### src/rtl/rvsteel_bus_arbiter.sv
// Two-manager, one-subordinate round-robin arbiter for the RISC-V Steel system bus.
// Define RVSTEEL_BUS_TIMEOUT_EN to fault transactions the subordinate never answers.
module rvsteel_bus_arbiter #(
  parameter int ADDR_WIDTH     = 32,
  parameter int DATA_WIDTH     = 32,
  parameter int TIMEOUT_CYCLES = 255
) (
  input  logic                    clock,
  input  logic                    reset,
  input  logic [ADDR_WIDTH-1:0]   m0_address,
  input  logic                    m0_read_request,
  input  logic                    m0_write_request,
  input  logic [DATA_WIDTH-1:0]   m0_write_data,
  input  logic [DATA_WIDTH/8-1:0] m0_write_strobe,
  output logic [DATA_WIDTH-1:0]   m0_read_data,
  output logic                    m0_response,
  output logic                    m0_fault,
  input  logic [ADDR_WIDTH-1:0]   m1_address,
  input  logic                    m1_read_request,
  input  logic                    m1_write_request,
  input  logic [DATA_WIDTH-1:0]   m1_write_data,
  input  logic [DATA_WIDTH/8-1:0] m1_write_strobe,
  output logic [DATA_WIDTH-1:0]   m1_read_data,
  output logic                    m1_response,
  output logic                    m1_fault,
  output logic [ADDR_WIDTH-1:0]   s_address,
  output logic                    s_read_request,
  output logic                    s_write_request,
  output logic [DATA_WIDTH-1:0]   s_write_data,
  output logic [DATA_WIDTH/8-1:0] s_write_strobe,
  input  logic [DATA_WIDTH-1:0]   s_read_data,
  input  logic                    s_response,
  output logic                    grant_owner,
  output logic                    busy
);

  localparam logic [1:0] IDLE  = 2'd0;
  localparam logic [1:0] GRANT = 2'd1;
  localparam logic [1:0] RESP  = 2'd2;

  logic [1:0]              state;
  logic                    last_grant;
  logic                    req0;
  logic                    req1;
  logic                    pick;
  logic                    pick_rd;
  logic                    pick_wr;
  logic [ADDR_WIDTH-1:0]   pick_addr;
  logic [DATA_WIDTH-1:0]   pick_wdata;
  logic [DATA_WIDTH/8-1:0] pick_strb;
  logic                    timeout;

  assign req0 = m0_read_request | m0_write_request;
  assign req1 = m1_read_request | m1_write_request;

  // On a tie the manager that did not win last time is granted.
  always_comb begin
    pick = 1'b0;
    if (req0 && req1) pick = ~last_grant;
    else if (req1)    pick = 1'b1;
  end

  always_comb begin
    pick_rd    = m0_read_request;
    pick_wr    = m0_write_request;
    pick_addr  = m0_address;
    pick_wdata = m0_write_data;
    pick_strb  = m0_write_strobe;
    if (pick) begin
      pick_rd    = m1_read_request;
      pick_wr    = m1_write_request;
      pick_addr  = m1_address;
      pick_wdata = m1_write_data;
      pick_strb  = m1_write_strobe;
    end
  end

`ifdef RVSTEEL_BUS_TIMEOUT_EN
  localparam int CW = ($clog2(TIMEOUT_CYCLES + 1) > 8) ? $clog2(TIMEOUT_CYCLES + 1) : 8;
  localparam logic [CW-1:0] TLAST = CW'(TIMEOUT_CYCLES - 1);

  logic [CW-1:0] tcount;

  // Counter is 0 on the first GRANT cycle, so the timeout fires on GRANT cycle TIMEOUT_CYCLES.
  always_ff @(posedge clock) begin
    if (reset || state != GRANT) tcount <= '0;
    else                         tcount <= tcount + CW'(1);
  end

  assign timeout = (state == GRANT) && (tcount == TLAST);
`else
  localparam int unused_timeout_cycles = TIMEOUT_CYCLES;
  assign timeout = 1'b0;
`endif

  always_ff @(posedge clock) begin
    if (reset) begin
      state           <= IDLE;
      last_grant      <= 1'b1;
      grant_owner     <= 1'b0;
      busy            <= 1'b0;
      s_address       <= '0;
      s_read_request  <= 1'b0;
      s_write_request <= 1'b0;
      s_write_data    <= '0;
      s_write_strobe  <= '0;
      m0_read_data    <= '0;
      m0_response     <= 1'b0;
      m0_fault        <= 1'b0;
      m1_read_data    <= '0;
      m1_response     <= 1'b0;
      m1_fault        <= 1'b0;
    end else begin
      case (state)
        IDLE: begin
          if (req0 || req1) begin
            state           <= GRANT;
            busy            <= 1'b1;
            grant_owner     <= pick;
            last_grant      <= pick;
            s_address       <= pick_addr;
            s_write_data    <= pick_wdata;
            s_write_strobe  <= pick_strb;
            s_read_request  <= pick_rd;
            s_write_request <= pick_wr & ~pick_rd;
          end
        end
        GRANT: begin
          // s_response takes priority over a coincident timeout.
          if (s_response) begin
            state           <= RESP;
            s_read_request  <= 1'b0;
            s_write_request <= 1'b0;
            if (grant_owner) begin
              m1_response  <= 1'b1;
              m1_read_data <= s_read_request ? s_read_data : '0;
            end else begin
              m0_response  <= 1'b1;
              m0_read_data <= s_read_request ? s_read_data : '0;
            end
          end else if (timeout) begin
            state           <= RESP;
            s_read_request  <= 1'b0;
            s_write_request <= 1'b0;
            if (grant_owner) begin
              m1_response <= 1'b1;
              m1_fault    <= 1'b1;
            end else begin
              m0_response <= 1'b1;
              m0_fault    <= 1'b1;
            end
          end
        end
        RESP: begin
          state        <= IDLE;
          busy         <= 1'b0;
          m0_response  <= 1'b0;
          m0_fault     <= 1'b0;
          m0_read_data <= '0;
          m1_response  <= 1'b0;
          m1_fault     <= 1'b0;
          m1_read_data <= '0;
        end
        default: state <= IDLE;
      endcase
    end
  end

endmodule

### config.mk
export PLATFORM = ihp-sg13g2
export DESIGN_NAME = rvsteel_bus_arbiter
export DESIGN_NICKNAME = d
export VERILOG_FILES = /design/src/rtl/rvsteel_bus_arbiter.sv
export SDC_FILE = /design/constraint.sdc
export NUM_CORES = 1
export LEC_CHECK = 0
export ABC_CLOCK_PERIOD_IN_PS = 1050
export BUFFER_PORTS_ARGS = -buffer_cell sg13g2_buf_2
export CORE_MARGIN = 18
export CORE_UTILIZATION = 45
export CTS_BUF_LIST = sg13g2_buf_16
export DETAILED_ROUTE_END_ITERATION = 10
export GPL_ROUTABILITY_DRIVEN = 1
export HOLD_SLACK_MARGIN = 0.03
export MAX_ROUTING_LAYER = Metal4
export PLACE_DENSITY = 0.9
export RECOVER_POWER = 100
export REMOVE_ABC_BUFFERS = 1
export SYNTH_ARGS = -nofsm -noshare
export SYNTH_HDL_FRONTEND = slang
export SYNTH_SLANG_ARGS = --single-unit
### constraint.sdc
create_clock -name clock -period 1.05 [get_ports clock]
set_input_delay 0.0525 -clock clock [delete_from_list [all_inputs] [get_ports clock]]
set_output_delay 0.0525 -clock clock [all_outputs]
set_load 0.05 [all_outputs]
==> results of run 1 <==
## per-stage QoR
stage | std cells | setup slack (ns) | power [W]
finish | 1493 | -0.270 | 0.0212
global route | 1493 | -0.275 | 0.0216
CTS | 1475 | -0.0338 | 0.0201
detailed placement | 1243 | -0.0906 | 0.0104
global placement | 1242 | -0.0316 | 0.0104
floorplan | 790 | -1.40 | 0.00928
## power groups by stage
stage	clock network [W]	logic [W]	registers, W
5_1_grt	0.00958	0.00399	0.00800
2_1_floorplan	0	0.000758	0.00852
3_3_place_gp	0	0.00242	0.00794
6_report	0.00934	0.00388	0.00799
4_1_cts	0.00919	0.00300	0.00791
3_5_place_dp	0	0.00248	0.00795
## state kept, by name, summed over array words and instances, names as in the netlist
| register | count |
|---|---|
| m0_read_data | 32 |
| m1_read_data | 32 |
| s_address | 32 |
| s_write_data | 32 |
| s_write_strobe | 4 |
| state | 2 |
| busy | 1 |
| grant_owner | 1 |
| last_grant | 1 |
| m0_response | 1 |
| m1_response | 1 |
| s_read_request | 1 |
| s_write_request | 1 |
## cells in the mapped netlist
library cell and instances:
dfrbpq_1 141, mux2_1 11, nor3_1 3, nand3b_1 2, nor2_2 1, nor2b_1 1
a21o_1 32, o21ai_1 2, or2_1 22, buf_8 18, a22oi_1 1, buf_2 28
tiehi 1, a221oi_1 68, inv_1 104, a21oi_1 95, nand2b_1 2, or3_1 3
and4_1 21, nor2_1 27, nand2_1 73, nand3_1 33, buf_4 4, nor4_2 1
buf_1 19, and2_1 3, tielo 1, nor3_2 1
## worst min path at each step
stage                startpoint                            end
2_1_floorplan             reset       grant_owner$_SDFFE_PP0P_
3_3_place_gp     m0_address[22]     s_address[22]$_SDFFE_PP0P_
3_5_place_dp   m0_write_data[3]   s_write_data[3]$_SDFFE_PP0P_
4_1_cts         s_read_data[10]  m1_read_data[10]$_SDFFE_PP0P_
5_1_grt         s_read_data[10]  m0_read_data[10]$_SDFFE_PP0P_
6_report        s_read_data[10]  m1_read_data[10]$_SDFFE_PP0P_
## cell families (layout without fill, tap and decap cells)
logic type | Yosys count | after routing | share of synthesized area
AO/OA/AOI/OAI | 198 | 198 | 0.182
AND/OR/NAND/NOR | 193 | 193 | 0.137
buffers and inverters | 173 | 807 | 0.115
flip-flops | 141 | 141 | 0.550
multiplexers | 11 | 11 | 0.0159
other | 2 | 143 | 0.00115
## routing by layer
layer | track usage | part of all wire | vias up
Metal1 | - | - | 3995
Metal2 | 0.422 | 0.46 | 4629
Metal3 | 0.228 | 0.40 | 1013
Metal4 | 0.0267 | 0.14 | 0
Metal5 | - | 0 | -
## critical path, delay by kind of cell (launching register included)
kind / cells / cell delay [ns]
AOI/OAI and AO/OA: 2 / 0.44
buffers and inverters: 3 / 0.30
DFF: 1 / 0.18
and+or+nand+nor: 2 / 0.18
## what timing repair did
item / 4_1_cts / 5_1_grt
setup buffers: 8 / 20
pin swaps: 50 / 76
hold endpoints to repair: 126 / 2
gates resized for setup: 52 / 137
setup endpoints to repair: 99 / 137
## cell type report
type	instances	area (sq um)	area share
clock buffers	49	2220	0.0944
clock inverters	13	70.8	0.00301
inverters	104	566	0.0241
multi-input cells	402	4440	0.189
flip-flops and latches	141	6910	0.294
tie cells	143	1040	0.0441
repair buffers	641	8290	0.352
==> reports/results.txt, run 1 <==
Status -> finished with violations
Violated checks -> max-fanout violations, negative setup slack
Hold Path Stages -> 3
Worst path slowest cell -> a221oi_1
Routed wire length -> 57.6 mm
YS warnings -> 1
Crit path to -> s_address[6]$_SDFFE_PP0P_
Drt wl/cell -> 38.6 um
Die Ht -> 203 um
Internal power -> 0.0163 W
Pins over their fanout limit -> 1
Commonest cells after routing, fill and taps aside -> 219 x buf_2, 182 x buf_1, 165 x dlygate4sd3_1, 141 x tiehi, 139 x dfrbpq_1
Largest fanout on the critical path -> 8
Tapcell Cnt -> 0
CP Launch Point -> last_grant$_SDFFE_PP1P_
CTS Hold Bufs -> 165
H-tree Lvls -> 5
Worst vdd ir -> 12.3 mV
Routability cong. -> 0.821
First-pass GRT wire length -> 74.4 mm
Combinational power share -> 0.183
Seq/Total Area, Yosys -> 0.550
Synth Register Bits -> 141
Library cells used by synthesis -> 28
Metal3 Wirelength -> 23.0 mm
Worst reg2reg endpoint -> s_address[6]$_SDFFE_PP0P_
Slew @ Worst Pin -> 0.358 ns
Register share of total power -> 0.377
Root Driver -> buf_16
Cells after synthesis -> 718
Fmax -> 757 MHz
Final min period -> 1.32 ns
Vias in the first global route -> 8891
Worst setup SP type -> flop
Lkg Pwr -> 531 nW
Util after Layout -> 0.869
Area delta synth->final -> 87.2%
Final instance area -> 0.0235 sq mm
Diodes inserted -> 0
Metal4 WL -> 8.20 mm
Final period util -> 1.26
Final Max Slew Viols -> 0
WL Metal2 -> 26.3 mm
Layout net count -> 1657
Post-route setup TNS -> -10.14 ns
Hold Slack -> 0.0504 ns
Die area -> 0.0413 sq mm
Switching share of power -> 0.232
1st-pass router iterations -> 6
Synth top area share -> 0.550
Clock network power share -> 0.440
Layout cell share with drive strength beyond 1 -> 0.264
Core Rows -> 43
Synth Area per Inst -> 17.5 sq um
Most common cell on crit path -> buf_8
Initial antenna violation count -> 0
GRT Util Overall -> 0.226
Die width -> 203 um
Commonest non-fill, non-tap cell in the layout -> buf_2
Max-Slew Margin vs Limit -> 0.857
IO Count -> 315
Via count -> 9637
Crit end category -> flop
Syn Std Cell Area -> 0.0126 sq mm
Max-cap check violation count -> 0
Crit-path cells -> o21ai_1 > nand2_2 > buf_8 > buf_8 > buf_1 > nand2_1 > a221oi_1
R2R depth -> 7
Cell Pwr Density -> 901 mW/mm^2
CTS tree -> built
Largest net degree at the start of global routing -> 17
RR Startpoint -> last_grant$_SDFFE_PP1P_
CP required -> 1.11 ns
Clk buf depth -> 3
P_sw -> 0.00491 W
RSZ-0062 raised after global routing -> yes
Filler cell count -> 747
Core area -> 0.0271 sq mm
Worst Skew -> 0.00654 ns
Reg clk slew, reported paths -> 0.02 ns
Slowest Stage Delay on Critical Path -> 0.35 ns
Top cells by area, synth -> dfrbpq_1 55%, a221oi_1 7.9%, a21oi_1 6.9%, inv_1 4.5%, nand2_1 4.2%
Setup-failing EPs final -> 131
CTS sink count -> 141
# port buffers -> 312
Worst skew pair latency -> 0.29 ns
Hpwl dp -> 28.3 mm
Initial core utilization -> 0.464
Hold Crit Class -> in2reg
Crit path DAT -> 1.38 ns
FF-to-FF setup slack -> -0.27 ns
# DRC -> 0
Placed cell area -> 0.0171 sq mm
Final hold vios -> 0
DR vias/cell -> 6.45
TritonCTS Buffers -> 49
Crit path kind -> reg2reg
DRT antenna net count -> 0
Grt ovf -> 0
Largest area contributor in the netlist -> dfrbpq_1
Final WS setup -> -0.270 ns
DRT iter0 DRCs -> 1179
Power figures use the tool's default switching activity.
==> run 2: changes to the inputs <==
Settings changed: HOLD_SLACK_MARGIN 0.03 to 0.06, MAX_ROUTING_LAYER Metal4 to not set.
==> reports/results.txt, run 2 (synthesized netlist as in run 1, its figures left out) <==
Status -> finished with violations (unchanged)
Violated checks -> max-fanout violations, negative setup slack (unchanged)
Largest fanout on the critical path -> 8 (unchanged)
Worst setup SP type -> flop (unchanged)
TritonCTS Buffers -> 49 (unchanged)
DR vias/cell -> 6.43 (was 6.45)
First-pass GRT wire length -> 74.1 mm (was 74.4 mm)
GRT Util Overall -> 0.162 (was 0.226)
Max-Slew Margin vs Limit -> 0.890 (was 0.857)
Final WS setup -> -0.165 ns (was -0.270 ns)
Commonest non-fill, non-tap cell in the layout -> buf_2 (unchanged)
Util after Layout -> 0.856 (was 0.869)
FF-to-FF setup slack -> -0.17 ns (was -0.27 ns)
Hold Slack -> 0.0415 ns (was 0.0504 ns)
Crit path kind -> reg2reg (unchanged)
Cell Pwr Density -> 904 mW/mm^2 (was 901 mW/mm^2)
IO Count -> 315 (unchanged)
Crit path to -> s_write_data[29]$_SDFFE_PP0P_ (was s_address[6]$_SDFFE_PP0P_)
CTS tree -> built (unchanged)
Final instance area -> 0.0232 sq mm (was 0.0235 sq mm)
WL Metal2 -> 26.1 mm (was 26.3 mm)
Max-cap check violation count -> 0 (unchanged)
Core area -> 0.0271 sq mm (unchanged)
Final period util -> 1.16 (was 1.26)
Top Metal Used -> Metal5 (was Metal4)
Placed cell area -> 0.0171 sq mm (unchanged)
Grt ovf -> 0 (unchanged)
Crit path DAT -> 1.32 ns (was 1.38 ns)
Reg clk slew, reported paths -> 0.02 ns (about the same)
R2R depth -> 7 (unchanged)
1st-pass router iterations -> 5 (was 6)
Pins over their fanout limit -> 1 (unchanged)
Layout net count -> 1658 (was 1657)
Worst vdd ir -> 10.7 mV (was 12.3 mV)
Drt wl/cell -> 38.3 um (was 38.6 um)
Worst reg2reg endpoint -> s_write_data[29]$_SDFFE_PP0P_ (was s_address[6]$_SDFFE_PP0P_)
Diodes inserted -> 0 (unchanged)
Final hold vios -> 0 (unchanged)
Area delta synth->final -> 84.3% (was 87.2%)
Vias in the first global route -> 8924 (was 8891)
Clk buf depth -> 3 (unchanged)
Slew @ Worst Pin -> 0.275 ns (was 0.358 ns)
Routed wire length -> 57.2 mm (was 57.6 mm)
Setup-failing EPs final -> 131 (unchanged)
Largest net degree at the start of global routing -> 17 (unchanged)
Routability cong. -> 0.648 (was 0.821)
Lkg Pwr -> 543 nW (was 531 nW)
Worst skew pair latency -> 0.28 ns (was 0.29 ns)
Commonest cells after routing, fill and taps aside -> 218 x buf_2, 187 x buf_1, 169 x dlygate4sd3_1, 141 x tiehi, 139 x dfrbpq_1 (was 219 x buf_2, 182 x buf_1, 165 x dlygate4sd3_1, 141 x tiehi, 139 x dfrbpq_1)
Metal4 WL -> 8.78 mm (was 8.20 mm)
Initial core utilization -> 0.464 (unchanged)
Via count -> 9611 (was 9637)
Die Ht -> 203 um (unchanged)
Die width -> 203 um (unchanged)
Tapcell Cnt -> 0 (unchanged)
Initial antenna violation count -> 0 (unchanged)
CTS Hold Bufs -> 169 (was 165)
# DRC -> 0 (unchanged)
CTS sink count -> 141 (unchanged)
RR Startpoint -> last_grant$_SDFFE_PP1P_ (unchanged)
Worst Skew -> 0.00505 ns (was 0.00654 ns)
Hpwl dp -> 28.3 mm (unchanged)
Crit end category -> flop (unchanged)
Final min period -> 1.22 ns (was 1.32 ns)
Die area -> 0.0413 sq mm (unchanged)
Core Rows -> 43 (unchanged)
RSZ-0062 raised after global routing -> yes (unchanged)
Root Driver -> buf_16 (unchanged)
Hold Crit Class -> in2reg (unchanged)
H-tree Lvls -> 5 (unchanged)
# port buffers -> 312 (unchanged)
DRT antenna net count -> 0 (unchanged)
Metal3 Wirelength -> 22.1 mm (was 23.0 mm)
Layout cell share with drive strength beyond 1 -> 0.256 (was 0.264)
Hold Path Stages -> 3 (unchanged)
CP required -> 1.16 ns (was 1.11 ns)
Fmax -> 823 MHz (was 757 MHz)
Dpl ws -> -0.0906 ns (unchanged)
DRT iter0 DRCs -> 1441 (was 1179)
Final Max Slew Viols -> 0 (unchanged)
CP Launch Point -> last_grant$_SDFFE_PP1P_ (unchanged)
-- run 2: cell types whose count changed in the layout (fill, tap and decap cells not counted), sizes merged --
cell / previous run / this run
dlygate4sd3: 165 / 169
buf: 525 / 522
-- run 2: critical path: stages, from the launching register on --
cell      delay (ns)
dfrbpq_2        0.18
o21ai_1         0.08
and2_2          0.23
buf_2           0.11
buf_8           0.09
buf_8           0.08
a21oi_1         0.07
a221oi_1        0.20
-- run 2: how the worst min path moves through the flow --
| stage | startpoint | endpoint | slack (ns) |
|---|---|---|---|
| floorplan | reset | grant_owner$_SDFFE_PP0P_ | 0.11 |
| finish | s_read_data[10] | m1_read_data[10]$_SDFFE_PP0P_ | 0.04 |
| global placement | m0_address[22] | s_address[22]$_SDFFE_PP0P_ | 0.23 |
| detailed placement | m0_write_data[3] | s_write_data[3]$_SDFFE_PP0P_ | 0.23 |
| global route | s_read_data[10] | m1_read_data[10]$_SDFFE_PP0P_ | 0.02 |
| CTS | s_read_data[10] | m1_read_data[10]$_SDFFE_PP0P_ | -0.02 |
-- run 2: timing repair --
| item | 4_1_cts | 5_1_grt |
|---|---|---|
| hold endpoints to repair | 133 | 2 |
| pin swaps | 50 | 82 |
| setup buffers | 8 | 17 |
| setup endpoints to repair | 99 | 137 |
| gates resized for setup | 52 | 107 |
-- run 2: where the power goes --
part / internal, W / switching, W
clock network: 0.00679 / 0.00251
registers: 0.00777 / 0.000200
logic: 0.00156 / 0.00211
-- run 2: area by class of cell --
class	count	area, sq um
sequential	141	6910
timing repair buffer	642	7930
tie	143	1040
fill	772	3910
multi-input combinational	402	4420
clock inverter	13	70.8
clock buffer	49	2220
inverter	104	566
-- run 2: routing by layer --
layer,vias up,GRT usage
Metal5,-,0
Metal4,40,0.0317
Metal3,1018,0.226
Metal2,4567,0.418
Metal1,3986,-
-- run 2: stage by stage --
stage | instances | total power (W) | TNS, ns
after floorplan | 790 | 0.00928 | -118.03
after global placement | 1242 | 0.0104 | -0.643
after detailed placement | 1243 | 0.0104 | -3.63
after CTS | 1479 | 0.0201 | -0.289
after global routing | 1494 | 0.0213 | -14.96
final | 1494 | 0.0209 | -8.52
==> run 3: changes to the inputs <==
Settings changed: RECOVER_POWER 100 to not set.
==> reports/results.txt, run 3 (synthesized netlist as in run 1, its figures left out) <==
FF-to-FF setup slack -> -0.16 ns (was -0.17 ns)
# DRC -> 0 (unchanged)
Fmax -> 827 MHz (was 823 MHz)
Slew @ Worst Pin -> 0.236 ns (was 0.275 ns)
Routed wire length -> 57.2 mm (about the same)
Crit end category -> flop (unchanged)
CP required -> 1.15 ns (was 1.16 ns)
Hold Crit Class -> in2reg (unchanged)
Status -> finished with violations (unchanged)
Reg clk slew, reported paths -> 0.02 ns (about the same)
1st-pass router iterations -> 5 (unchanged)
Commonest non-fill, non-tap cell in the layout -> buf_2 (unchanged)
CTS sink count -> 141 (unchanged)
Initial antenna violation count -> 0 (unchanged)
Violated checks -> max-fanout violations, negative setup slack (unchanged)
Routability cong. -> 0.648 (unchanged)
DRT iter0 DRCs -> 1311 (was 1441)
Max-Slew Margin vs Limit -> 0.906 (was 0.890)
CTS tree -> built (unchanged)
H-tree Lvls -> 5 (unchanged)
Root Driver -> buf_16 (unchanged)
Worst Skew -> 0.00432 ns (was 0.00505 ns)
Layout net count -> 1658 (unchanged)
Final hold vios -> 0 (unchanged)
Final Max Slew Viols -> 0 (unchanged)
Dpl ws -> -0.0906 ns (unchanged)
Final WS setup -> -0.159 ns (was -0.165 ns)
Drt wl/cell -> 38.3 um (about the same)
Core Rows -> 43 (unchanged)
Hpwl dp -> 28.3 mm (unchanged)
Die Ht -> 203 um (unchanged)
WL Metal2 -> 25.9 mm (was 26.1 mm)
First-pass GRT wire length -> 74.1 mm (unchanged)
Lkg Pwr -> 551 nW (was 543 nW)
Final min period -> 1.21 ns (was 1.22 ns)
Pins over their fanout limit -> 1 (unchanged)
Top Metal Used -> Metal5 (unchanged)
# port buffers -> 312 (unchanged)
Area delta synth->final -> 86.5% (was 84.3%)
Via count -> 9555 (was 9611)
Tapcell Cnt -> 0 (unchanged)
Largest fanout on the critical path -> 7 (was 8)
Initial core utilization -> 0.464 (unchanged)
CTS Hold Bufs -> 169 (unchanged)
Vias in the first global route -> 8924 (unchanged)
Core area -> 0.0271 sq mm (unchanged)
Max-cap check violation count -> 0 (unchanged)
Final period util -> 1.15 (was 1.16)
Filler cell count -> 659 (was 772)
Clk buf depth -> 3 (unchanged)
Metal4 WL -> 8.93 mm (was 8.78 mm)
TritonCTS Buffers -> 49 (unchanged)
IO Count -> 315 (unchanged)
RSZ-0062 raised after global routing -> yes (unchanged)
Crit path kind -> reg2reg (unchanged)
Layout cell share with drive strength beyond 1 -> 0.349 (was 0.256)
Crit path DAT -> 1.31 ns (was 1.32 ns)
Post-route setup TNS -> -7.65 ns (was -8.52 ns)
Worst vdd ir -> 12.0 mV (was 10.7 mV)
Die area -> 0.0413 sq mm (unchanged)
Die width -> 203 um (unchanged)
Worst skew pair latency -> 0.29 ns (was 0.28 ns)
DR vias/cell -> 6.40 (was 6.43)
Cell Pwr Density -> 897 mW/mm^2 (was 904 mW/mm^2)
Worst setup SP type -> flop (unchanged)
Grt ovf -> 0 (unchanged)
Metal3 Wirelength -> 22.1 mm (about the same)
DRT antenna net count -> 0 (unchanged)
GRT Util Overall -> 0.162 (unchanged)
Largest net degree at the start of global routing -> 17 (unchanged)
Diodes inserted -> 0 (unchanged)
Setup-failing EPs final -> 128 (was 131)
Commonest cells after routing, fill and taps aside -> 356 x buf_2, 169 x dlygate4sd3_1, 141 x tiehi, 139 x dfrbpq_1, 117 x inv_1 (was 218 x buf_2, 187 x buf_1, 169 x dlygate4sd3_1, 141 x tiehi, 139 x dfrbpq_1)
[run 3: cell types whose count changed in the layout (fill, tap and decap cells not counted)]
cell	delta
buf_8	-1
buf_16	+1
buf_1	-139
buf_2	+138
buf_4	+1
[run 3: power breakdown]
part,internal (W),switching [W],total (W)
Sequential,0.00777,0.000201,0.00797
Combinational,0.00165,0.00211,0.00376
Clock,0.00679,0.00250,0.00929
Total,0.0162,0.00481,0.0210
[run 3: layout make-up]
class                   instances  area (sq um)  area share
clock inverters                13          70.8     0.00302
repair buffers                642          8210       0.350
clock buffers                  49          2220      0.0948
inverters                     104           566      0.0241
tie cells                     143          1040      0.0443
flip-flops and latches        141          6910       0.295
multi-input cells             402          4420       0.189
[run 3: worst paths after layout]
path / depth (start not counted) / endpoint / from
setup / recovery: 6 / s_address[28]$_SDFFE_PP0P_ / last_grant$_SDFFE_PP1P_
setup reg to reg: 6 / s_address[28]$_SDFFE_PP0P_ / last_grant$_SDFFE_PP1P_
hold reg to reg: 2 / s_write_data[17]$_SDFFE_PP0P_ / s_write_data[17]$_SDFFE_PP0P_
hold / removal: 3 / m1_read_data[10]$_SDFFE_PP0P_ / s_read_data[10]
[run 3: critical path, cell delays in order, from the launching register on]
cell and delay, ns:
dfrbpq_2 0.18, o21ai_1 0.07, and2_2 0.22, buf_8 0.12, buf_8 0.09, a21oi_1 0.10
a221oi_1 0.24
[run 3: metrics by stage]
stage	hold slack (ns)	instance area (sq um)	instances	utilization	power, W
2_1_floorplan	0.105	12700	790	-	0.00928
3_3_place_gp	0.226	17000	1242	0.630	0.0104
3_5_place_dp	0.231	17100	1243	0.630	0.0104
4_1_cts	-0.0246	22500	1479	0.831	0.0201
5_1_grt	0.0159	23400	1494	0.866	0.0214
6_report	0.0378	23400	1494	0.866	0.0210
[run 3: repair_timing]
item | CTS | global route
endpoints found under the hold margin | 133 | 2
setup buffers | 8 | 17
resized for setup | 52 | 107
endpoints found under the setup margin | 99 | 137
pin swaps | 50 | 82
[run 3: layer usage]
layer / global-route usage / vias up
Metal5: 0 / -
Metal4: 0.0317 / 39
Metal3: 0.226 / 1024
Metal2: 0.418 / 4507
Metal1: - / 3985
